Note: the PDK is modified. The flow below ran on IHP SG13G2 with a modified .lib file, in which the cells' delays, pin capacitances and power were randomly rescaled. The results are therefore not those of the original IHP SG13G2. The other PDK files (.lef, .gds, wire RC) are unchanged.

`config.mk`:
```
export PLATFORM = ihp-sg13g2
export DESIGN_NAME = sram_uart_dumper
export DESIGN_NICKNAME = d
export VERILOG_FILES = /design/src/rtl/sram_uart_dumper_pkg.sv /design/src/rtl/sram_uart_dumper.sv
export SDC_FILE = /design/constraint.sdc
export NUM_CORES = 1
export LEC_CHECK = 0
export BUFFER_PORTS_ARGS = -buffer_cell sg13g2_buf_2
export CAP_MARGIN = 20
export CORE_UTILIZATION = 35
export DETAILED_ROUTE_END_ITERATION = 16
export LIB_FILES = /design/modified/sg13g2_stdcell_typ_1p20V_25C.lib
export PLACE_DENSITY = 0.64
export SKIP_LAST_GASP = 1
export SYNTH_ARGS = -nofsm -noshare
export SYNTH_HDL_FRONTEND = slang
export SYNTH_SLANG_ARGS = --single-unit
```
`constraint.sdc`:
```
create_clock -name clk -period 1.35 [get_ports clk]
set_input_delay 0.0675 -clock clk [delete_from_list [all_inputs] [get_ports clk]]
set_output_delay 0.0675 -clock clk [all_outputs]
set_load 0.02 [all_outputs]
```
`src/rtl/sram_uart_dumper_pkg.sv`:
```
// Shared constants and state encoding for the SRAM-to-UART read-back dumper.
package sram_uart_dumper_pkg;

  localparam int          DEF_ADDR_W     = 5;
  localparam int          BYTES_PER_WORD = 4;
  localparam int          DEF_DATA_W     = 8 * BYTES_PER_WORD;
  localparam int          DEF_NUM_WORDS  = 32;
  localparam logic [7:0]  DEF_SYNC_BYTE  = 8'hA5;

  typedef enum logic [2:0] {
    ST_IDLE  = 3'd0,
    ST_SYNC  = 3'd1,
    ST_FETCH = 3'd2,
    ST_CAPT  = 3'd3,
    ST_SEND  = 3'd4,
    ST_CSUM  = 3'd5,
    ST_DONE  = 3'd6
  } state_t;

  // Byte-index width that stays legal when a word holds a single byte.
  function automatic int idx_width(input int bpw);
    return (bpw > 1) ? $clog2(bpw) : 1;
  endfunction

endpackage

```
`src/rtl/sram_uart_dumper.sv`:
```
// Reads NUM_WORDS SRAM words and streams them to the UART transmitter as
// SYNC_BYTE, data bytes (LSB first per word), then an 8-bit additive checksum.
module sram_uart_dumper
  import sram_uart_dumper_pkg::*;
#(
  parameter int         ADDR_W    = DEF_ADDR_W,
  parameter int         DATA_W    = DEF_DATA_W,
  parameter int         NUM_WORDS = DEF_NUM_WORDS,
  parameter logic [7:0] SYNC_BYTE = DEF_SYNC_BYTE
) (
  input  logic              clk,
  input  logic              rst_n,
  input  logic              start,
  output logic              busy,
  output logic              done,
  output logic              mem_req,
  input  logic              mem_gnt,
  output logic              csb_n,
  output logic              we_n,
  output logic [3:0]        wmask,
  output logic [ADDR_W-1:0] addr,
  input  logic [DATA_W-1:0] sram_data_out,
  input  logic              tx_ready,
  output logic              tx_enable,
  output logic              tx_valid,
  output logic [7:0]        tx_data_in
);

  localparam int                BPW       = DATA_W / 8;
  localparam int                IDX_W     = idx_width(BPW);
  localparam logic [IDX_W-1:0]  LAST_IDX  = IDX_W'(BPW - 1);
  localparam logic [ADDR_W-1:0] LAST_WORD = ADDR_W'(NUM_WORDS - 1);

  state_t              state;
  state_t              state_next;
  logic [ADDR_W-1:0]   counter;
  logic [IDX_W-1:0]    idx;
  logic [DATA_W-1:0]   word_q;
  logic [7:0]          csum;
  logic                armed;
  logic [DATA_W-1:0]   word_shifted;
  logic [7:0]          cur_byte;

  assign word_shifted = word_q >> {idx, 3'b000};
  assign cur_byte     = word_shifted[7:0];

  always_ff @(posedge clk or negedge rst_n) begin
    if (!rst_n) state <= ST_IDLE;
    else        state <= state_next;
  end

  always_comb begin
    state_next = state;
    case (state)
      ST_IDLE:  if (start && armed) state_next = ST_SYNC;
      ST_SYNC:  if (tx_ready)       state_next = ST_FETCH;
      ST_FETCH: if (mem_gnt)        state_next = ST_CAPT;
      ST_CAPT:                      state_next = ST_SEND;
      ST_SEND: begin
        if (tx_ready && idx == LAST_IDX)
          state_next = (counter == LAST_WORD) ? ST_CSUM : ST_FETCH;
      end
      ST_CSUM:  if (tx_ready)       state_next = ST_DONE;
      ST_DONE:                      state_next = ST_IDLE;
      default:                      state_next = ST_IDLE;
    endcase
  end

  // armed blocks a start sampled on the first edge after reset release.
  always_ff @(posedge clk or negedge rst_n) begin
    if (!rst_n) begin
      counter <= '0;
      idx     <= '0;
      word_q  <= '0;
      csum    <= '0;
      armed   <= 1'b0;
    end else begin
      armed <= 1'b1;
      case (state)
        ST_IDLE: begin
          if (start && armed) begin
            counter <= '0;
            csum    <= '0;
          end
        end
        ST_CAPT: begin
          word_q <= sram_data_out;
          idx    <= '0;
        end
        ST_SEND: begin
          if (tx_ready) begin
            csum <= csum + cur_byte;
            if (idx != LAST_IDX)
              idx <= idx + 1'b1;
            else if (counter != LAST_WORD)
              counter <= counter + 1'b1;
          end
        end
        default: ;
      endcase
    end
  end

  always_comb begin
    busy       = 1'b0;
    done       = 1'b0;
    mem_req    = 1'b0;
    csb_n      = 1'b1;
    tx_valid   = 1'b0;
    tx_data_in = 8'h00;
    case (state)
      ST_SYNC: begin
        busy       = 1'b1;
        tx_valid   = 1'b1;
        tx_data_in = SYNC_BYTE;
      end
      ST_FETCH: begin
        busy    = 1'b1;
        mem_req = 1'b1;
        csb_n   = ~mem_gnt;
      end
      ST_CAPT: begin
        busy    = 1'b1;
        mem_req = 1'b1;
      end
      ST_SEND: begin
        busy       = 1'b1;
        tx_valid   = 1'b1;
        tx_data_in = cur_byte;
      end
      ST_CSUM: begin
        busy       = 1'b1;
        tx_valid   = 1'b1;
        tx_data_in = csum;
      end
      ST_DONE: done = 1'b1;
      default: ;
    endcase
  end

  assign tx_enable = busy;
  assign we_n      = 1'b1;
  assign wmask     = 4'b0000;
  assign addr      = counter;

endmodule
```
`ihp-sg13g2_excerpts/config.mk`:
```
# From ihp-sg13g2/config.mk (excerpt)
# The design's config.mk overrides what is set with ?=.
export DONT_USE_CELLS += \
sg13g2_lgcp_1 \
sg13g2_sighold \
sg13g2_slgcp_1 \
sg13g2_dfrbp_2
export MIN_ROUTING_LAYER    ?= Metal2
export MAX_ROUTING_LAYER    ?= Metal5
```
`ihp-sg13g2_excerpts/tech.lef`:
```
# From ihp-sg13g2/lef/sg13g2_tech.lef (excerpt)
LAYER Metal1
  TYPE ROUTING ;
  DIRECTION HORIZONTAL ;
  PITCH 0.42 ;
  WIDTH 0.16 ;
END Metal1
LAYER Metal2
  TYPE ROUTING ;
  DIRECTION VERTICAL ;
  PITCH 0.48 ;
  WIDTH 0.20 ;
END Metal2
LAYER Metal3
  TYPE ROUTING ;
  DIRECTION HORIZONTAL ;
  PITCH 0.42 ;
  WIDTH 0.20 ;
END Metal3
LAYER Metal4
  TYPE ROUTING ;
  DIRECTION VERTICAL ;
  PITCH 0.48 ;
  WIDTH 0.20 ;
END Metal4
LAYER Metal5
  TYPE ROUTING ;
  DIRECTION HORIZONTAL ;
  PITCH 0.42 ;
  WIDTH 0.20 ;
END Metal5
# From ihp-sg13g2/lef/sg13g2_stdcell.lef (excerpt)
SITE CoreSite
  CLASS CORE ;
  SIZE 0.48 BY 3.78 ;
END CoreSite
```
`ihp-sg13g2_excerpts/setRC.tcl`:
```
# From ihp-sg13g2/setRC.tcl (excerpt)
# kohm/um and pF/um, for estimates until the routed wires are extracted.
set_layer_rc -layer Metal2 -resistance 2.53519E-03 -capacitance 1.69121E-04
set_layer_rc -layer Metal3 -resistance 1.54329E-03 -capacitance 1.82832E-04
set_layer_rc -layer Metal4 -resistance 6.31424E-04 -capacitance 1.66454E-04
set_layer_rc -layer Metal5 -resistance 6.84051E-04 -capacitance 8.57431E-05
set_wire_rc -signal -resistance 2.07259E-03 -capacitance 1.73072E-04
set_wire_rc -clock -resistance 2.48603E-03 -capacitance 1.44812E-04
```
`ihp-sg13g2_excerpts/modified/cells.lib`:
```
/* Modified .lib (not the original IHP SG13G2 values) */
/* Excerpt of the modified library that the flow read. Cells: for some kinds of gate, the type with
   the most instances after synthesis of the first run. Some cells of the worst setup path after
   synthesis of the first run are included. Delay tables are given for some arcs of that path, cut
   to the rows and columns near its slews and loads. Where several tables fit an arc's edges, the
   slowest sets its delay; tables that set no delay on this path are left out. The other tables are
   samples, cut to their first index points. Other cells, attributes and tables are omitted. */
/* /design/modified/sg13g2_stdcell_typ_1p20V_25C.lib (modified) */
library (sg13g2_stdcell_typ_1p20V_25C) {
  delay_model : table_lookup;
  capacitive_load_unit (1,pf);
  leakage_power_unit : "1pW";
  time_unit : "1ns";
  voltage_unit : "1V";
  nom_voltage : 1.2;
  power_lut_template (POWER_7x7ds1) {
    variable_1 : input_transition_time;
    variable_2 : total_output_net_capacitance;
  }
  lu_table_template (TIMING_DELAY_7x7ds1) {
    variable_1 : input_net_transition;
    variable_2 : total_output_net_capacitance;
  }
  power_lut_template (passive_POWER_7x1ds1) {
    variable_1 : input_transition_time;
  }
  cell (sg13g2_a21oi_1) {
    area : 9.072;
    cell_leakage_power : 113.332;
    pin (Y) {
      direction : "output";
      function : "!((A1*A2)+B1)";
    }
    pin (A1) {
      direction : "input";
      capacitance : 0.00370712;
      rise_capacitance : 0.00367268;
      fall_capacitance : 0.00374156;
    }
    pin (A2) {
      direction : "input";
      capacitance : 0.00375087;
      rise_capacitance : 0.00380786;
      fall_capacitance : 0.00369389;
    }
    pin (B1) {
      direction : "input";
      capacitance : 0.0035403;
      rise_capacitance : 0.00362702;
      fall_capacitance : 0.00345358;
    }
  }
  cell (sg13g2_a22oi_1) {
    area : 10.8486;
    pin (Y) {
      direction : "output";
      function : "!((A1*A2)+(B1*B2))";
      timing () {
        related_pin : "A2";
        timing_sense : negative_unate;
        timing_type : combinational;
        when : "(A1 * B1)";
        cell_fall (TIMING_DELAY_7x7ds1) {
          index_1 ("0.0186, 0.0966");
          index_2 ("0.001, 0.0234");
          values ( \
            "0.0517691, 0.153387", \
            "0.0840711, 0.193332" \
          );
        }
      }
    }
    pin (A1) {
      direction : "input";
      capacitance : 0.00381744;
      rise_capacitance : 0.0037891;
      fall_capacitance : 0.00384578;
    }
    pin (A2) {
      direction : "input";
      capacitance : 0.0038077;
      rise_capacitance : 0.00387088;
      fall_capacitance : 0.00374453;
    }
    pin (B1) {
      direction : "input";
      capacitance : 0.00373658;
      rise_capacitance : 0.00390531;
      fall_capacitance : 0.00356786;
    }
    pin (B2) {
      direction : "input";
      capacitance : 0.00370893;
      rise_capacitance : 0.00378691;
      fall_capacitance : 0.00363096;
    }
  }
  cell (sg13g2_and4_1) {
    area : 14.5152;
    cell_leakage_power : 124.565;
    pin (X) {
      direction : "output";
      function : "(A*B*C*D)";
      timing () {
        related_pin : "A";
        timing_sense : positive_unate;
        timing_type : combinational;
        cell_rise (TIMING_DELAY_7x7ds1) {
          index_1 ("0.0186, 0.0966, 0.174");
          index_2 ("0.001, 0.0234");
          values ( \
            "0.102405, 0.176985", \
            "0.129474, 0.204672", \
            "0.151583, 0.227605" \
          );
        }
      }
    }
    pin (A) {
      direction : "input";
      capacitance : 0.00225128;
      rise_capacitance : 0.00223858;
      fall_capacitance : 0.00226398;
    }
    pin (B) {
      direction : "input";
      capacitance : 0.002371;
      rise_capacitance : 0.00240375;
      fall_capacitance : 0.00233824;
    }
    pin (C) {
      direction : "input";
      capacitance : 0.00236663;
      rise_capacitance : 0.00240822;
      fall_capacitance : 0.00232504;
    }
    pin (D) {
      direction : "input";
      capacitance : 0.00237419;
      rise_capacitance : 0.00242475;
      fall_capacitance : 0.00232362;
    }
  }
  cell (sg13g2_buf_1) {
    area : 7.2576;
    cell_leakage_power : 62.8807;
    pin (X) {
      direction : "output";
      function : "A";
    }
    pin (A) {
      direction : "input";
      capacitance : 0.0027387;
      rise_capacitance : 0.0027742;
      fall_capacitance : 0.0027032;
    }
  }
  cell (sg13g2_buf_8) {
    area : 23.5872;
    pin (X) {
      direction : "output";
      function : "A";
      timing () {
        related_pin : "A";
        timing_sense : positive_unate;
        timing_type : combinational;
        cell_fall (TIMING_DELAY_7x7ds1) {
          index_1 ("0.0186, 0.0966, 0.174");
          index_2 ("0.001, 0.1872");
          values ( \
            "0.0491718, 0.100296", \
            "0.0781544, 0.130222", \
            "0.0974509, 0.151206" \
          );
        }
      }
    }
    pin (A) {
      direction : "input";
      capacitance : 0.0103646;
      rise_capacitance : 0.0105377;
      fall_capacitance : 0.0101915;
    }
  }
  cell (sg13g2_dfrbpq_1) {
    area : 48.9888;
    cell_leakage_power : 280.784;
    pin (Q) {
      direction : "output";
      function : "IQ";
      timing () {
        related_pin : "CLK";
        timing_sense : non_unate;
        timing_type : rising_edge;
        cell_fall (TIMING_DELAY_7x7ds1) {
          index_1 ("0.0186, 0.0966, 0.174");
          index_2 ("0.001, 0.0234");
          values ( \
            "0.0956567, 0.129653", \
            "0.118974, 0.153049", \
            "0.13465, 0.168706" \
          );
        }
      }
    }
    pin (CLK) {
      direction : "input";
      capacitance : 0.00310204;
      rise_capacitance : 0.00332567;
      fall_capacitance : 0.00284114;
      internal_power () {
        rise_power (passive_POWER_7x1ds1) {
          index_1 ("0.0186, 0.0966, 0.174");
          values ( \
            "0.0119305, 0.0115133, 0.0115419" \
          );
        }
      }
    }
    pin (D) {
      direction : "input";
      capacitance : 0.00158997;
      rise_capacitance : 0.00157867;
      fall_capacitance : 0.00160129;
    }
    pin (RESET_B) {
      direction : "input";
      capacitance : 0.00569706;
      rise_capacitance : 0.00570818;
      fall_capacitance : 0.00568779;
    }
    ff (IQ,IQN) {
      clear : "RESET_B'";
      clocked_on : "CLK";
      next_state : "D";
    }
  }
  cell (sg13g2_inv_1) {
    area : 5.4432;
    cell_leakage_power : 54.8128;
    pin (Y) {
      direction : "output";
      function : "!(A)";
      timing () {
        related_pin : "A";
        timing_sense : negative_unate;
        timing_type : combinational;
        cell_rise (TIMING_DELAY_7x7ds1) {
          index_1 ("0.0186, 0.0966");
          index_2 ("0.001, 0.0234");
          values ( \
            "0.0164518, 0.0679175", \
            "0.0318667, 0.101903" \
          );
        }
      }
    }
    pin (A) {
      direction : "input";
      capacitance : 0.00375636;
      rise_capacitance : 0.00382415;
      fall_capacitance : 0.00368858;
    }
  }
  cell (sg13g2_mux2_1) {
    area : 18.144;
    cell_leakage_power : 216.778;
    pin (X) {
      direction : "output";
      function : "(!S*A0)+(S*A1)";
      internal_power () {
        related_pin : "S";
        rise_power (POWER_7x7ds1) {
          index_1 ("0.0186, 0.0966");
          index_2 ("0.001, 0.0234");
          values ( \
            "0.0151582, 0.0157938", \
            "0.0150057, 0.015609" \
          );
        }
      }
    }
    pin (A0) {
      direction : "input";
      capacitance : 0.0030308;
      rise_capacitance : 0.00307708;
      fall_capacitance : 0.00298451;
    }
    pin (A1) {
      direction : "input";
      capacitance : 0.00314422;
      rise_capacitance : 0.00319032;
      fall_capacitance : 0.00309813;
    }
    pin (S) {
      direction : "input";
      capacitance : 0.00550484;
      rise_capacitance : 0.00555528;
      fall_capacitance : 0.00545439;
    }
  }
  cell (sg13g2_mux4_1) {
    area : 38.1024;
    pin (X) {
      direction : "output";
      function : "(A0*(!S0*!S1))+(A1*(S0*!S1))+(A2*(!S0*S1))+(A3*(S0*S1))";
      timing () {
        related_pin : "S0";
        timing_sense : negative_unate;
        timing_type : combinational;
        when : "(A2 * !A3 * S1)";
        cell_rise (TIMING_DELAY_7x7ds1) {
          index_1 ("0.0186, 0.0966");
          index_2 ("0.001, 0.0234");
          values ( \
            "0.165232, 0.241018", \
            "0.200295, 0.276387" \
          );
        }
      }
    }
    pin (A0) {
      direction : "input";
      capacitance : 0.00303282;
      rise_capacitance : 0.00308021;
      fall_capacitance : 0.00298542;
    }
    pin (A1) {
      direction : "input";
      capacitance : 0.00300812;
      rise_capacitance : 0.0030526;
      fall_capacitance : 0.00296364;
    }
    pin (A2) {
      direction : "input";
      capacitance : 0.00303134;
      rise_capacitance : 0.00307685;
      fall_capacitance : 0.00298584;
    }
    pin (A3) {
      direction : "input";
      capacitance : 0.00309866;
      rise_capacitance : 0.0031429;
      fall_capacitance : 0.00305442;
    }
    pin (S0) {
      direction : "input";
      capacitance : 0.00899117;
      rise_capacitance : 0.0107154;
      fall_capacitance : 0.00726692;
    }
    pin (S1) {
      direction : "input";
      capacitance : 0.00546967;
      rise_capacitance : 0.0055299;
      fall_capacitance : 0.00540945;
    }
  }
  cell (sg13g2_nand2_1) {
    area : 7.2576;
    cell_leakage_power : 60.9342;
    pin (Y) {
      direction : "output";
      function : "!(A*B)";
      timing () {
        related_pin : "B";
        timing_sense : negative_unate;
        timing_type : combinational;
        cell_fall (TIMING_DELAY_7x7ds1) {
          index_1 ("0.0966, 0.174");
          index_2 ("0.001, 0.0234");
          values ( \
            "0.06447, 0.178265", \
            "0.0798889, 0.212068" \
          );
        }
      }
      internal_power () {
        related_pin : "B";
        rise_power (POWER_7x7ds1) {
          index_1 ("0.0186, 0.0966, 0.174");
          index_2 ("0.001, 0.0234");
          values ( \
            "0.00287722, 0.00309485", \
            "0.00265221, 0.00289405", \
            "0.00282381, 0.0028031" \
          );
        }
      }
    }
    pin (A) {
      direction : "input";
      capacitance : 0.00294365;
      rise_capacitance : 0.00298619;
      fall_capacitance : 0.0029011;
    }
    pin (B) {
      direction : "input";
      capacitance : 0.00303768;
      rise_capacitance : 0.00315795;
      fall_capacitance : 0.0029174;
    }
  }
  cell (sg13g2_nor2_1) {
    area : 7.2576;
    cell_leakage_power : 92.8743;
    pin (Y) {
      direction : "output";
      function : "!(A+B)";
    }
    pin (A) {
      direction : "input";
      capacitance : 0.00337515;
      rise_capacitance : 0.00334352;
      fall_capacitance : 0.00340679;
    }
    pin (B) {
      direction : "input";
      capacitance : 0.00324016;
      rise_capacitance : 0.00332197;
      fall_capacitance : 0.00315833;
    }
  }
  cell (sg13g2_nor4_2) {
    area : 21.7728;
    pin (Y) {
      direction : "output";
      function : "!(A+B+C+D)";
      timing () {
        related_pin : "C";
        timing_sense : negative_unate;
        timing_type : combinational;
        cell_rise (TIMING_DELAY_7x7ds1) {
          index_1 ("0.0186, 0.0966, 0.174");
          index_2 ("0.001, 0.0468");
          values ( \
            "0.0951492, 0.381166", \
            "0.119772, 0.408334", \
            "0.136323, 0.433594" \
          );
        }
      }
    }
    pin (A) {
      direction : "input";
      capacitance : 0.00639236;
      rise_capacitance : 0.00631851;
      fall_capacitance : 0.00646619;
    }
    pin (B) {
      direction : "input";
      capacitance : 0.00634605;
      rise_capacitance : 0.00632679;
      fall_capacitance : 0.0063653;
    }
    pin (C) {
      direction : "input";
      capacitance : 0.00629599;
      rise_capacitance : 0.00632717;
      fall_capacitance : 0.00626481;
    }
    pin (D) {
      direction : "input";
      capacitance : 0.00614271;
      rise_capacitance : 0.00634773;
      fall_capacitance : 0.00593768;
    }
  }
  cell (sg13g2_o21ai_1) {
    area : 9.072;
    cell_leakage_power : 122.841;
    pin (Y) {
      direction : "output";
      function : "!((A1+A2)*B1)";
      timing () {
        related_pin : "A1";
        timing_sense : negative_unate;
        timing_type : combinational;
        cell_rise (TIMING_DELAY_7x7ds1) {
          index_1 ("0.0186, 0.0966");
          index_2 ("0.001, 0.0234");
          values ( \
            "0.046789, 0.156539", \
            "0.0667438, 0.179222" \
          );
        }
      }
    }
    pin (A1) {
      direction : "input";
      capacitance : 0.00330412;
      rise_capacitance : 0.0033949;
      fall_capacitance : 0.00321334;
    }
    pin (A2) {
      direction : "input";
      capacitance : 0.00327379;
      rise_capacitance : 0.00345699;
      fall_capacitance : 0.00309059;
    }
    pin (B1) {
      direction : "input";
      capacitance : 0.00314544;
      rise_capacitance : 0.00323363;
      fall_capacitance : 0.00305725;
    }
  }
  cell (sg13g2_or2_1) {
    area : 9.072;
    cell_leakage_power : 65.4901;
    pin (X) {
      direction : "output";
      function : "(A+B)";
      timing () {
        related_pin : "A";
        timing_sense : positive_unate;
        timing_type : combinational;
        cell_rise (TIMING_DELAY_7x7ds1) {
          index_1 ("0.0186, 0.0966, 0.174");
          index_2 ("0.001, 0.0234, 0.039");
          values ( \
            "0.054112, 0.117447, 0.159143", \
            "0.0897892, 0.153627, 0.195373", \
            "0.112797, 0.177469, 0.219177" \
          );
        }
      }
    }
    pin (A) {
      direction : "input";
      capacitance : 0.00261688;
      rise_capacitance : 0.00260686;
      fall_capacitance : 0.00262688;
    }
    pin (B) {
      direction : "input";
      capacitance : 0.00243495;
      rise_capacitance : 0.0024899;
      fall_capacitance : 0.00237999;
    }
  }
  cell (sg13g2_tiehi) {
    area : 7.2576;
    cell_leakage_power : 56.3241;
    pin (L_HI) {
      direction : "output";
      function : "1";
    }
  }
  cell (sg13g2_xnor2_1) {
    area : 14.5152;
    cell_leakage_power : 188.924;
    pin (Y) {
      direction : "output";
      function : "!(A^B)";
      timing () {
        related_pin : "A";
        timing_sense : non_unate;
        timing_type : combinational;
        cell_rise (TIMING_DELAY_7x7ds1) {
          index_1 ("0.0186, 0.0966");
          index_2 ("0.001, 0.0234");
          values ( \
            "0.0505884, 0.173366", \
            "0.0762022, 0.203282" \
          );
        }
      }
    }
    pin (A) {
      direction : "input";
      capacitance : 0.0059591;
      rise_capacitance : 0.00599428;
      fall_capacitance : 0.00592392;
    }
    pin (B) {
      direction : "input";
      capacitance : 0.00539361;
      rise_capacitance : 0.00541619;
      fall_capacitance : 0.00537103;
    }
  }
}
```
(results with the modified .lib)
## Cells and area after synthesis of the first run, for the excerpt's cell types

Instances and area:

| cell type | number | area (µm²) |
|---|---|---|
| dfrbpq_1 | 51 | 2498.4 |
| mux2_1 | 33 | 598.8 |
| nand2_1 | 33 | 239.5 |
| o21ai_1 | 26 | 235.9 |
| a21oi_1 | 21 | 190.5 |
| nor2_1 | 21 | 152.4 |
| buf_1 | 17 | 123.4 |
| inv_1 | 9 | 49.0 |
| mux4_1 | 8 | 304.8 |
| or2_1 | 8 | 72.6 |
| a22oi_1 | 6 | 65.1 |
| xnor2_1 | 4 | 58.1 |
| nor4_2 | 2 | 43.5 |
| buf_8 | 1 | 23.6 |
| and4_1 | 1 | 14.5 |
| tiehi | 1 | 7.3 |
| types not in the excerpt (13) | 54 | 591.5 |
| total | 296 | 5268.8 |

## Slew, load and delay along the worst setup path after synthesis of the first run

Ideal clock, no wire load.

| launch | value |
|---|---|
| kind | register to register |
| clock arrival at the launching flip-flop | 0.0000 ns |

Arcs:

| cell type | arc | edges | input transition (ns) | fanout | load (pF) | arc delay (ns) | output arrival (ns) |
|---|---|---|---|---|---|---|---|
| dfrbpq_1 | CLK->Q | rise->fall | 0.0000 | 1 | 0.0102 | 0.1040 | 0.1040 |
| buf_8 | A->X | fall->fall | 0.0253 | 4 | 0.0261 | 0.0586 | 0.1626 |
| mux4_1 | S0->X | fall->rise | 0.0199 | 7 | 0.0227 | 0.2393 | 0.4019 |
| nand3_1 | C->Y | rise->fall | 0.1036 | 1 | 0.0036 | 0.1092 | 0.5111 |
| a221oi_1 | B2->Y | fall->rise | 0.0694 | 5 | 0.0181 | 0.2993 | 0.8104 |
| a21o_1 | A2->X | rise->rise | 0.3129 | 1 | 0.0039 | 0.1973 | 1.0077 |
| a22oi_1 | A2->Y | rise->fall | 0.0401 | 1 | 0.0063 | 0.0850 | 1.0928 |
| nor4_2 | C->Y | fall->rise | 0.0699 | 2 | 0.0055 | 0.1395 | 1.2322 |
| nand2_1 | B->Y | rise->fall | 0.1164 | 1 | 0.0037 | 0.0829 | 1.3152 |
| a22oi_1 | A2->Y | fall->rise | 0.0866 | 1 | 0.0016 | 0.0974 | 1.4126 |

| at the end point | value |
|---|---|
| arrival time | 1.4126 ns |
| required time | 1.2699 ns |
| slack | -0.1427 ns |

(results with the modified .lib)
==> results.py, run 1 <==
metrics = {
    "die": {
        "start_util_pct": 35.6,
        "core-area_um2": 14800,
        "pin_count": 61,
        "fp.dieW_um": 158,
        "die_h_um": 158,
        "placementRows": 32,
        "die-area_um2": 24900,
        "nWellTaps": 0,
    },
    "synth": {
        "synth-seq-cells": 51,
        "yosysMostFrequentCell": "dfrbpq_1",
        "synthCells": 296,
        "yosysTopAreaCellShare_pct": 47.4,
        "synth-main-ff-cell": "dfrbpq_1",
        "synth_top_area_cell": "dfrbpq_1",
        "yosys-top-cells-area": "dfrbpq_1 (47%), mux2_1 (11%), mux4_1 (5.8%)",
        "synth_area_um2": 5270,
        "syn_avg_cell_area_um2": 17.8,
        "ys_seq_area_share_pct": 47.4,
        "synth_warnings": 1,
        "synth_cell_types": 29,
        "synth_common_cells": "dfrbpq_1 (51), mux2_1 (33), nand2_1 (33), o21ai_1 (26)",
    },
    "clock_tree": {
        "clk_pin_slew_worst_paths_ns": 0.04,
        "cts_root_buffer": "buf_4",
        "cts_tree": "built",
        "htree_levels": 3,
        "cts_hold_buf": 0,
        "clock_path_buffers": 2,
        "cts_sinks": 51,
        "cts_buffers": 9,
        "worstSkewPairLatency_ns": 0.19,
    },
    "global_route": {
        "grt_pass1_vias": 2684,
        "grt_overflow": 0,
        "metal2_usage_pct": 14.4,
        "grt_pass1_wl_um": 16300,
        "grt_usage_pct": 5.79,
        "grt_max_degree": 9,
        "grtUsagemetal3_pct": 9.33,
        "grtUsagemetal4_pct": 0,
        "busiest_layer": "Metal2",
        "antenna_found_initial": 0,
    },
    "outcome": {
        "violations": "negative setup slack",
        "status": "finished, violations left",
    },
    "worst_setup_path": {
        "critical_path_required_ns": 1.47,
        "crit_buf_inv": 2,
        "critPathSlowestCell": "mux4_1",
        "path_delay_family": "compound AO/OA/AOI/OAI gates",
        "cp_max_fo": 5,
        "crit_top_cell": "a21o_1",
        "path_class": "flip-flop to flip-flop",
        "critPathMaxStageDelay_ns": 0.25,
        "start_kind": "flip-flop",
        "crit_path_end_kind": "flip-flop",
        "cp_cell_sequence": "mux4_1, buf_1, nor2_1, or2_1, a221oi_1, buf_2, nor3_2, nor4_2, a21o_1, a21o_1",
        "cp.arrival_ns": 1.55,
    },
    "sta": {
        "grt_setup_unrepaired": "yes",
        "skew_ns": 0.00483,
        "setup_violations": 4,
        "fin_crit_ns": 1.44,
        "slew_headroom_pct": 86.2,
        "hold_viol_final": 0,
        "slew_violations": 0,
        "drv_fanout": 0,
        "min_period_over_period_pct": 106,
        "clock.fmax_mhz": 697,
        "final.setup.worst_slack_ns": -0.0856,
        "tightest_slew_ns": 0.345,
    },
    "pwr": {
        "total_power_mw": 7.82,
        "p_leak_nw": 512,
        "irDropWorstVdd_mv": 12.6,
        "powerDensity_nw_per_um2": 1210,
    },
    "drt": {
        "wl_per_cell_um": 23.9,
        "dr.first_iter.drc_count": 106,
        "drc": 0,
        "metal2Wirelength_um": 5340,
        "wl_um": 10300,
        "antenna_left": 0,
        "vias": 2464,
        "dr_wl_metal3_um": 4780,
        "first_pass_iters": 4,
        "wl_metal4_um": 174,
        "routed_via_density": 5.72,
    },
    "placement": {
        "placedCellCount": 405,
        "postPlaceCellArea_um2": 6160,
        "hpwlAfterDp_um": 8100,
        "preCtsSetupSlack_ns": -0.112,
        "gp_congestion": 0.506,
        "io_buffers": 55,
    },
    "job": {
        "maxCapViolations": 0,
    },
    "layout": {
        "final_area_um2": 6480,
        "ff_latch_area_um2": 2500,
        "drive_above_1_share_pct": 21.3,
        "fill_cells": 922,
        "multi_input_area_um2": 2580,
        "diodes": 0,
        "fin_nets": 465,
        "instances_no_fill": 431,
        "areaGrowthSynthToFinish_pct": 23.0,
    },
    "min_path": {
        "hp-class": "primary input to flip-flop",
    },
}
## state kept, by name, summed over array words and instances, names as in the netlist
register,flops
idx,2
armed,1
addr,5
csum,8
state,3
word_q,32
## stage by stage
stage / TNS (ns) / hold slack [ns] / utilization (%)
finish: -0.264 / 0.0301 / 43.8
global route: -0.703 / 0.00667 / 43.8
CTS: -0.149 / 0.0230 / 43.4
detailed placement: -0.368 / 0.219 / 41.6
global placement: -0.165 / 0.215 / 41.6
floorplan: -0.219 / 0.128 / -
## path summary, 6_finish.rpt
| path | from | to | slack, ns | cells past startpoint |
|---|---|---|---|---|
| max | idx[0] | csum[7] | -0.09 | 10 |
| min | sram_data_out[3] | word_q[3] | 0.03 | 2 |
| max reg2reg | idx[0] | csum[7] | -0.09 | 10 |
| min reg2reg | addr[4] | addr[4] | 0.22 | 2 |
| max in group asynchronous | rst_n | word_q[27] | 0.93 | 3 |
| min in group asynchronous | rst_n | addr[3] | 0.06 | 1 |
## layout by cell type, fill, tap and decap left out
cell / n
buf_1: 72
buf_2: 68
dfrbpq_1: 50
mux2_1: 33
nand2_1: 30
o21ai_1: 26
nor2_1: 20
a21oi_1: 19
nand2b_1: 11
buf_4: 10
inv_1: 9
mux4_1: 8
nand3_1: 8
or2_1: 8
a21o_1: 8
a22oi_1: 6
nor3_1: 5
nand3b_1: 5
xor2_1: 4
nand2_2: 4
xnor2_1: 4
tielo: 4
nor4_2: 3
a221oi_1: 3
nand4_1: 2
nor3_2: 2
a21oi_2: 2
tiehi: 2
and2_1: 1
and4_1: 1
nor2_2: 1
dfrbpq_2: 1
buf_8: 1
## metal layers
layer	part of all wire (%)	vias up
Metal5	0	-
Metal4	1.7	0
Metal3	46	27
Metal2	52	1085
Metal1	-	1352
## timing repair
action                     in CTS  in global routing
pin swaps                      11                  7
setup endpoints to repair       4                  4
setup buffers                   7                  6
gates resized for setup         7                  6
## area by class of cell
cell class,instances,share of cell area [%]
Clock buffer,14,2.71
Inverter,9,0.756
Multi-Input combinational cell,214,39.8
Sequential cell,51,38.6
Tie cell,6,0.672
Timing Repair Buffer,137,17.5
## kinds of logic after synthesis
kind of cell	after synthesis	synth area share, %
AO/OA/AOI/OAI	64	12.1
XOR/XNOR	8	2.20
buffers and inverters	29	4.27
flip-flops	51	47.4
multiplexers	41	17.1
other	2	0.275
AND/OR/NAND/NOR	101	16.6
## power breakdown
| part | switching (mW) | internal, mW |
|---|---|---|
| registers | 0.324 | 3.17 |
| logic | 1.43 | 2.08 |
| clock network | 0.359 | 0.467 |
| total | 2.11 | 5.71 |
(Power assumes the default switching activity.)
==> run 2: changes to the inputs <==
Settings changed: RECOVER_POWER set to 100.
(results with the modified .lib)
==> run 2 against run 1 <==
Effect of this change:
- the run still ends with negative setup slack unresolved
- global-route usage stayed put
- final area is 0.39% lower
- core utilization is 0.17 points lower
- final cell count stayed put
- wire length is 0.16% lower
- critical endpoint unchanged
- highest routed layer unchanged
==> results.py, run 2 (synthesized netlist as in run 1, its figures left out) <==
metrics = {
    "outcome": {
        "status": "finished, violations left",
        "violations": "negative setup slack",
    },
    "worst_setup_path": {
        "start_kind": "flip-flop",
        "critPathMaxStageDelay_ns": 0.25,
        "reg2regPathDepth": 10,
        "crit_top_cell": "a21o_1",
        "path_class": "flip-flop to flip-flop",
        "cp_cell_sequence": "mux4_1, buf_1, nor2_1, or2_1, a221oi_1, buf_2, nor3_2, nor4_2, a21o_1, a21o_1",
        "path_delay_family": "compound AO/OA/AOI/OAI gates",
        "critical_path_required_ns": 1.47,
        "cp_max_fo": 5,
        "crit_path_end_kind": "flip-flop",
        "crit_buf_inv": 2,
        "cp.arrival_ns": 1.55,
        "path_depth": 10,
        "critPathSlowestCell": "mux4_1",
    },
    "layout": {
        "fin_nets": 465,
        "final_cell_mix": "buf_1 (86), buf_2 (54), dfrbpq_1 (50)",
        "drive_above_1_share_pct": 18.1,
        "top_register": "word_q",
        "mostFrequentLayoutCell": "buf_1",
        "final_area_um2": 6460,
        "utilization_pct": 43.6,
        "areaGrowthSynthToFinish_pct": 22.6,
        "diodes": 0,
        "largest_reg_flops": 32,
    },
    "die": {
        "core-area_um2": 14800,
        "fp.dieW_um": 158,
        "placementRows": 32,
        "nWellTaps": 0,
        "start_util_pct": 35.6,
        "die-area_um2": 24900,
        "pin_count": 61,
        "die_h_um": 158,
    },
    "clock_tree": {
        "clk_pin_slew_worst_paths_ns": 0.04,
        "cts_root_buffer": "buf_4",
        "cts_buffers": 9,
        "worstSkewPairLatency_ns": 0.19,
        "cts_sinks": 51,
        "cts_tree": "built",
        "clock_path_buffers": 2,
        "htree_levels": 3,
    },
    "placement": {
        "hpwlAfterDp_um": 8100,
        "postPlaceCellArea_um2": 6160,
        "io_buffers": 55,
        "gp_congestion": 0.506,
    },
    "drt": {
        "dr.first_iter.drc_count": 83,
        "antenna_left": 0,
        "first_pass_iters": 4,
        "vias": 2493,
        "routed_via_density": 5.78,
        "wl_um": 10300,
        "wl_per_cell_um": 23.8,
        "drc": 0,
    },
    "sta": {
        "hold_viol_final": 0,
        "tightest_slew_ns": 0.343,
        "grt_setup_unrepaired": "yes",
        "skew_ns": 0.00430,
        "drv_fanout": 0,
        "slew_violations": 0,
        "clock.fmax_mhz": 697,
        "fin_crit_ns": 1.43,
        "setup_violations": 4,
        "final.setup.worst_slack_ns": -0.0847,
        "min_period_over_period_pct": 106,
        "slew_headroom_pct": 86.3,
    },
    "pwr": {
        "p_leak_nw": 511,
        "irDropWorstVdd_mv": 13.0,
        "powerDensity_nw_per_um2": 1210,
    },
    "global_route": {
        "grt_pass1_wl_um": 16300,
        "grt_overflow": 0,
        "antenna_found_initial": 0,
        "grt_pass1_vias": 2684,
        "grt_max_degree": 9,
        "grt_usage_pct": 5.79,
    },
    "min_path": {
        "hold_depth": 2,
        "hp-class": "primary input to flip-flop",
    },
    "job": {
        "maxCapViolations": 0,
    },
}
[run 2: changes by cell type in the layout (fill, tap and decap cells not counted)]
cell	change
buf_2	-14
buf_1	+14
[run 2: worst reg2reg max path, stage delays in order, from the launching register on]
cell,delay (ns)
dfrbpq_2,0.14
mux4_1,0.25
buf_1,0.08
nor2_1,0.05
or2_1,0.12
a221oi_1,0.16
buf_2,0.10
nor3_2,0.04
nor4_2,0.17
a21o_1,0.15
a21o_1,0.11
[run 2: metrics by stage]
step	instances	setup TNS [ns]	setup WS [ns]	hold slack, ns	power, mW
after floorplan	300	-0.219	-0.138	0.128	5.80
after global placement	405	-0.165	-0.0647	0.215	6.81
after detailed placement	405	-0.368	-0.112	0.219	6.85
after CTS	426	-0.149	-0.0594	0.0230	7.79
after global routing	431	-0.703	-0.213	0.00667	8.22
final	431	-0.271	-0.0847	0.0284	7.78
[run 2: layout make-up]
class	instances	area (um2)
fill	931	8350
multi-input combinational	214	2580
sequential	51	2500
timing repair buffer	137	1110
clock buffer	14	176
inverter	9	49.0
tie	6	43.5
[run 2: what timing repair did]
item                                    in CTS  in global routing
resized for setup                            7                  6
endpoints found under the setup margin       4                  4
hold buffers                                 0                  0
pin swaps                                   11                  7
setup buffers                                7                  6
[run 2: where the power goes]
group	switching [mW]	internal [mW]	total (mW)
clock network	0.362	0.467	0.829
registers	0.323	3.17	3.49
logic	1.42	2.04	3.46
[run 2: worst paths after layout]
check,start,to,slack (ns)
min in group asynchronous,rst_n,addr[3],0.14
max in group asynchronous,rst_n,word_q[27],0.78
hold / removal,sram_data_out[3],word_q[3],0.03
hold reg to reg,addr[4],addr[4],0.22
setup reg to reg,idx[0],csum[7],-0.08
setup / recovery,idx[0],csum[7],-0.08
[run 2: layer usage]
metal / routed length [um] / up-vias / global-route usage [%]
Metal1: - / 1349 / -
Metal2: 5320 / 1110 / 14.4
Metal3: 4800 / 34 / 9.33
Metal4: 155 / 0 / 0
Metal5: 0 / - / 0
==> run 3: changes to the inputs <==
Settings changed: CORE_MARGIN set to 20.
(results with the modified .lib)
==> run 3 against run 2 <==
Effect of this change:
- the flow still finishes with violations (negative setup slack)
- sequential power about the same
- first-iteration DRC count increased by 71%
- critical path depth increased by 1
- final cell count decreased by 0.93%
- wire length increased by 4.1%
- sequential share of layout area increased by 0.23 points
- core utilization increased by 1.1 points
- via count increased by 0.68%
- critical endpoint unchanged
==> results.py, run 3 (synthesized netlist as in run 1, its figures left out) <==
metrics = {
    "die": {
        "die_h_um": 163,
        "placementRows": 31,
        "fp.dieW_um": 163,
        "start_util_pct": 36.7,
        "nWellTaps": 0,
        "core-area_um2": 14300,
        "pin_count": 61,
        "die-area_um2": 26500,
    },
    "drt": {
        "antenna_left": 0,
        "routed_via_density": 5.88,
        "wl_per_cell_um": 25.1,
        "vias": 2510,
        "dr_wl_metal3_um": 5090,
        "drc": 0,
        "metal2Wirelength_um": 5350,
        "first_pass_iters": 4,
        "dr.first_iter.drc_count": 142,
        "wl_um": 10700,
        "wl_metal4_um": 213,
    },
    "sta": {
        "skew_ns": 0.00654,
        "grt_setup_unrepaired": "yes",
        "setup_violations": 4,
        "clock.fmax_mhz": 683,
        "final.setup.worst_slack_ns": -0.114,
        "hold_viol_final": 0,
        "fin_crit_ns": 1.46,
        "slew_headroom_pct": 86.1,
        "tightest_slew_ns": 0.349,
        "holdWs_ns": 0.0357,
        "min_period_over_period_pct": 108,
        "drv_fanout": 0,
        "slew_violations": 0,
    },
    "clock_tree": {
        "cts_tree": "built",
        "clock_path_buffers": 2,
        "worstSkewPairLatency_ns": 0.19,
        "cts_buffers": 9,
        "clk_pin_slew_worst_paths_ns": 0.04,
        "cts_root_buffer": "buf_4",
        "cts_hold_buf": 0,
        "cts_sinks": 51,
        "htree_levels": 3,
    },
    "global_route": {
        "antenna_found_initial": 0,
        "grt_usage_pct": 5.65,
        "grt_pass1_wl_um": 16900,
        "grt_pass1_vias": 2693,
        "grt_overflow": 0,
        "grt_max_degree": 9,
    },
    "worst_setup_path": {
        "critical_path_required_ns": 1.46,
        "critPathSlowestCell": "mux4_1",
        "start_kind": "flip-flop",
        "cp_cell_sequence": "mux4_1, buf_2, buf_1, nor2_2, or2_1, a221oi_1, buf_2, nor3_2, nor4_2, a21o_1, a21o_1",
        "path_class": "flip-flop to flip-flop",
        "critPathMaxStageDelay_ns": 0.22,
        "crit_path_end_kind": "flip-flop",
        "cp.arrival_ns": 1.58,
        "cp_max_fo": 5,
    },
    "pwr": {
        "irDropWorstVdd_mv": 14.1,
        "total_power_mw": 7.74,
        "switching_share_pct": 27.4,
        "intPower_mw": 5.62,
        "p_leak_nw": 485,
        "seqPwrFrac_pct": 45.3,
        "clkPwrFrac_pct": 10.7,
        "switchingPower_mw": 2.12,
        "powerDensity_nw_per_um2": 1210,
        "p_comb_share_pct": 43.9,
    },
    "min_path": {
        "hp-class": "primary input to flip-flop",
    },
    "job": {
        "maxCapViolations": 0,
    },
    "layout": {
        "fin_nets": 461,
        "instances_no_fill": 427,
        "diodes": 0,
        "mostFrequentLayoutCell": "buf_1",
        "fill_cells": 896,
        "areaGrowthSynthToFinish_pct": 21.8,
        "top_register": "word_q",
        "drive_above_1_share_pct": 17.1,
        "largest_reg_flops": 32,
        "final_cell_mix": "buf_1 (88), dfrbpq_1 (50), buf_2 (48)",
        "final_area_um2": 6420,
    },
    "placement": {
        "placedCellCount": 398,
        "preCtsSetupSlack_ns": -0.149,
        "postPlaceCellArea_um2": 6110,
        "hpwlAfterDp_um": 8620,
        "gp_congestion": 0.538,
        "io_buffers": 55,
    },
    "outcome": {
        "status": "finished, violations left",
        "violations": "negative setup slack",
    },
}
[run 3: cell type report]
class,instances,area (um2),share of cell area (%)
multi-input combinational,214,2580,40.2
sequential,51,2500,38.9
timing repair buffer,133,1070,16.6
clock buffer,14,176,2.74
inverter,9,49.0,0.763
tie,6,43.5,0.678
[run 3: worst paths after layout]
| kind | from | end | slack, ns | depth (start not counted) |
|---|---|---|---|---|
| worst max-delay path | idx[0] | csum[7] | -0.11 | 11 |
| worst min-delay path | sram_data_out[6] | word_q[6] | 0.04 | 2 |
| worst max register to register | idx[0] | csum[7] | -0.11 | 11 |
| worst min register to register | addr[4] | addr[4] | 0.22 | 2 |
| max in group asynchronous | rst_n | word_q[27] | 0.85 | 3 |
| min in group asynchronous | rst_n | armed | 0.08 | 1 |
[run 3: worst max-delay path, delay by kind of cell (launching register included)]
kind / cells / cell delay [ns]
buf+inv: 3 / 0.24
mux: 1 / 0.22
flops: 1 / 0.14
compound gates: 3 / 0.43
simple gates: 4 / 0.37
[run 3: stage by stage]
step           util (%)  TNS (ns)
2_1_floorplan         -    -0.219
3_3_place_gp       42.6    -0.203
3_5_place_dp       42.6    -0.436
4_1_cts            44.5    -0.268
5_1_grt            44.8    -0.696
6_report           44.8    -0.266
[run 3: per-layer routing]
metal / share of wire [%] / vias up / global-route usage (%)
Metal2: 50 / 1115 / 13.0
Metal1: - / 1350 / -
Metal3: 48 / 42 / 9.86
Metal5: 0.46 / - / 0
Metal4: 2.0 / 3 / 0.0520
[run 3: power groups by stage]
stage	logic, mW	clock network [mW]	registers [mW]
after floorplan	2.39	0	3.41
after global placement	3.18	0	3.55
after detailed placement	3.24	0	3.55
after CTS	3.36	0.854	3.53
after global routing	3.66	0.911	3.58
final	3.40	0.832	3.51
[run 3: what timing repair did]
| item | CTS | global route |
|---|---|---|
| pin swaps | 11 | 8 |
| endpoints found under the setup margin | 4 | 6 |
| setup buffers | 10 | 6 |
| gates resized for setup | 6 | 9 |
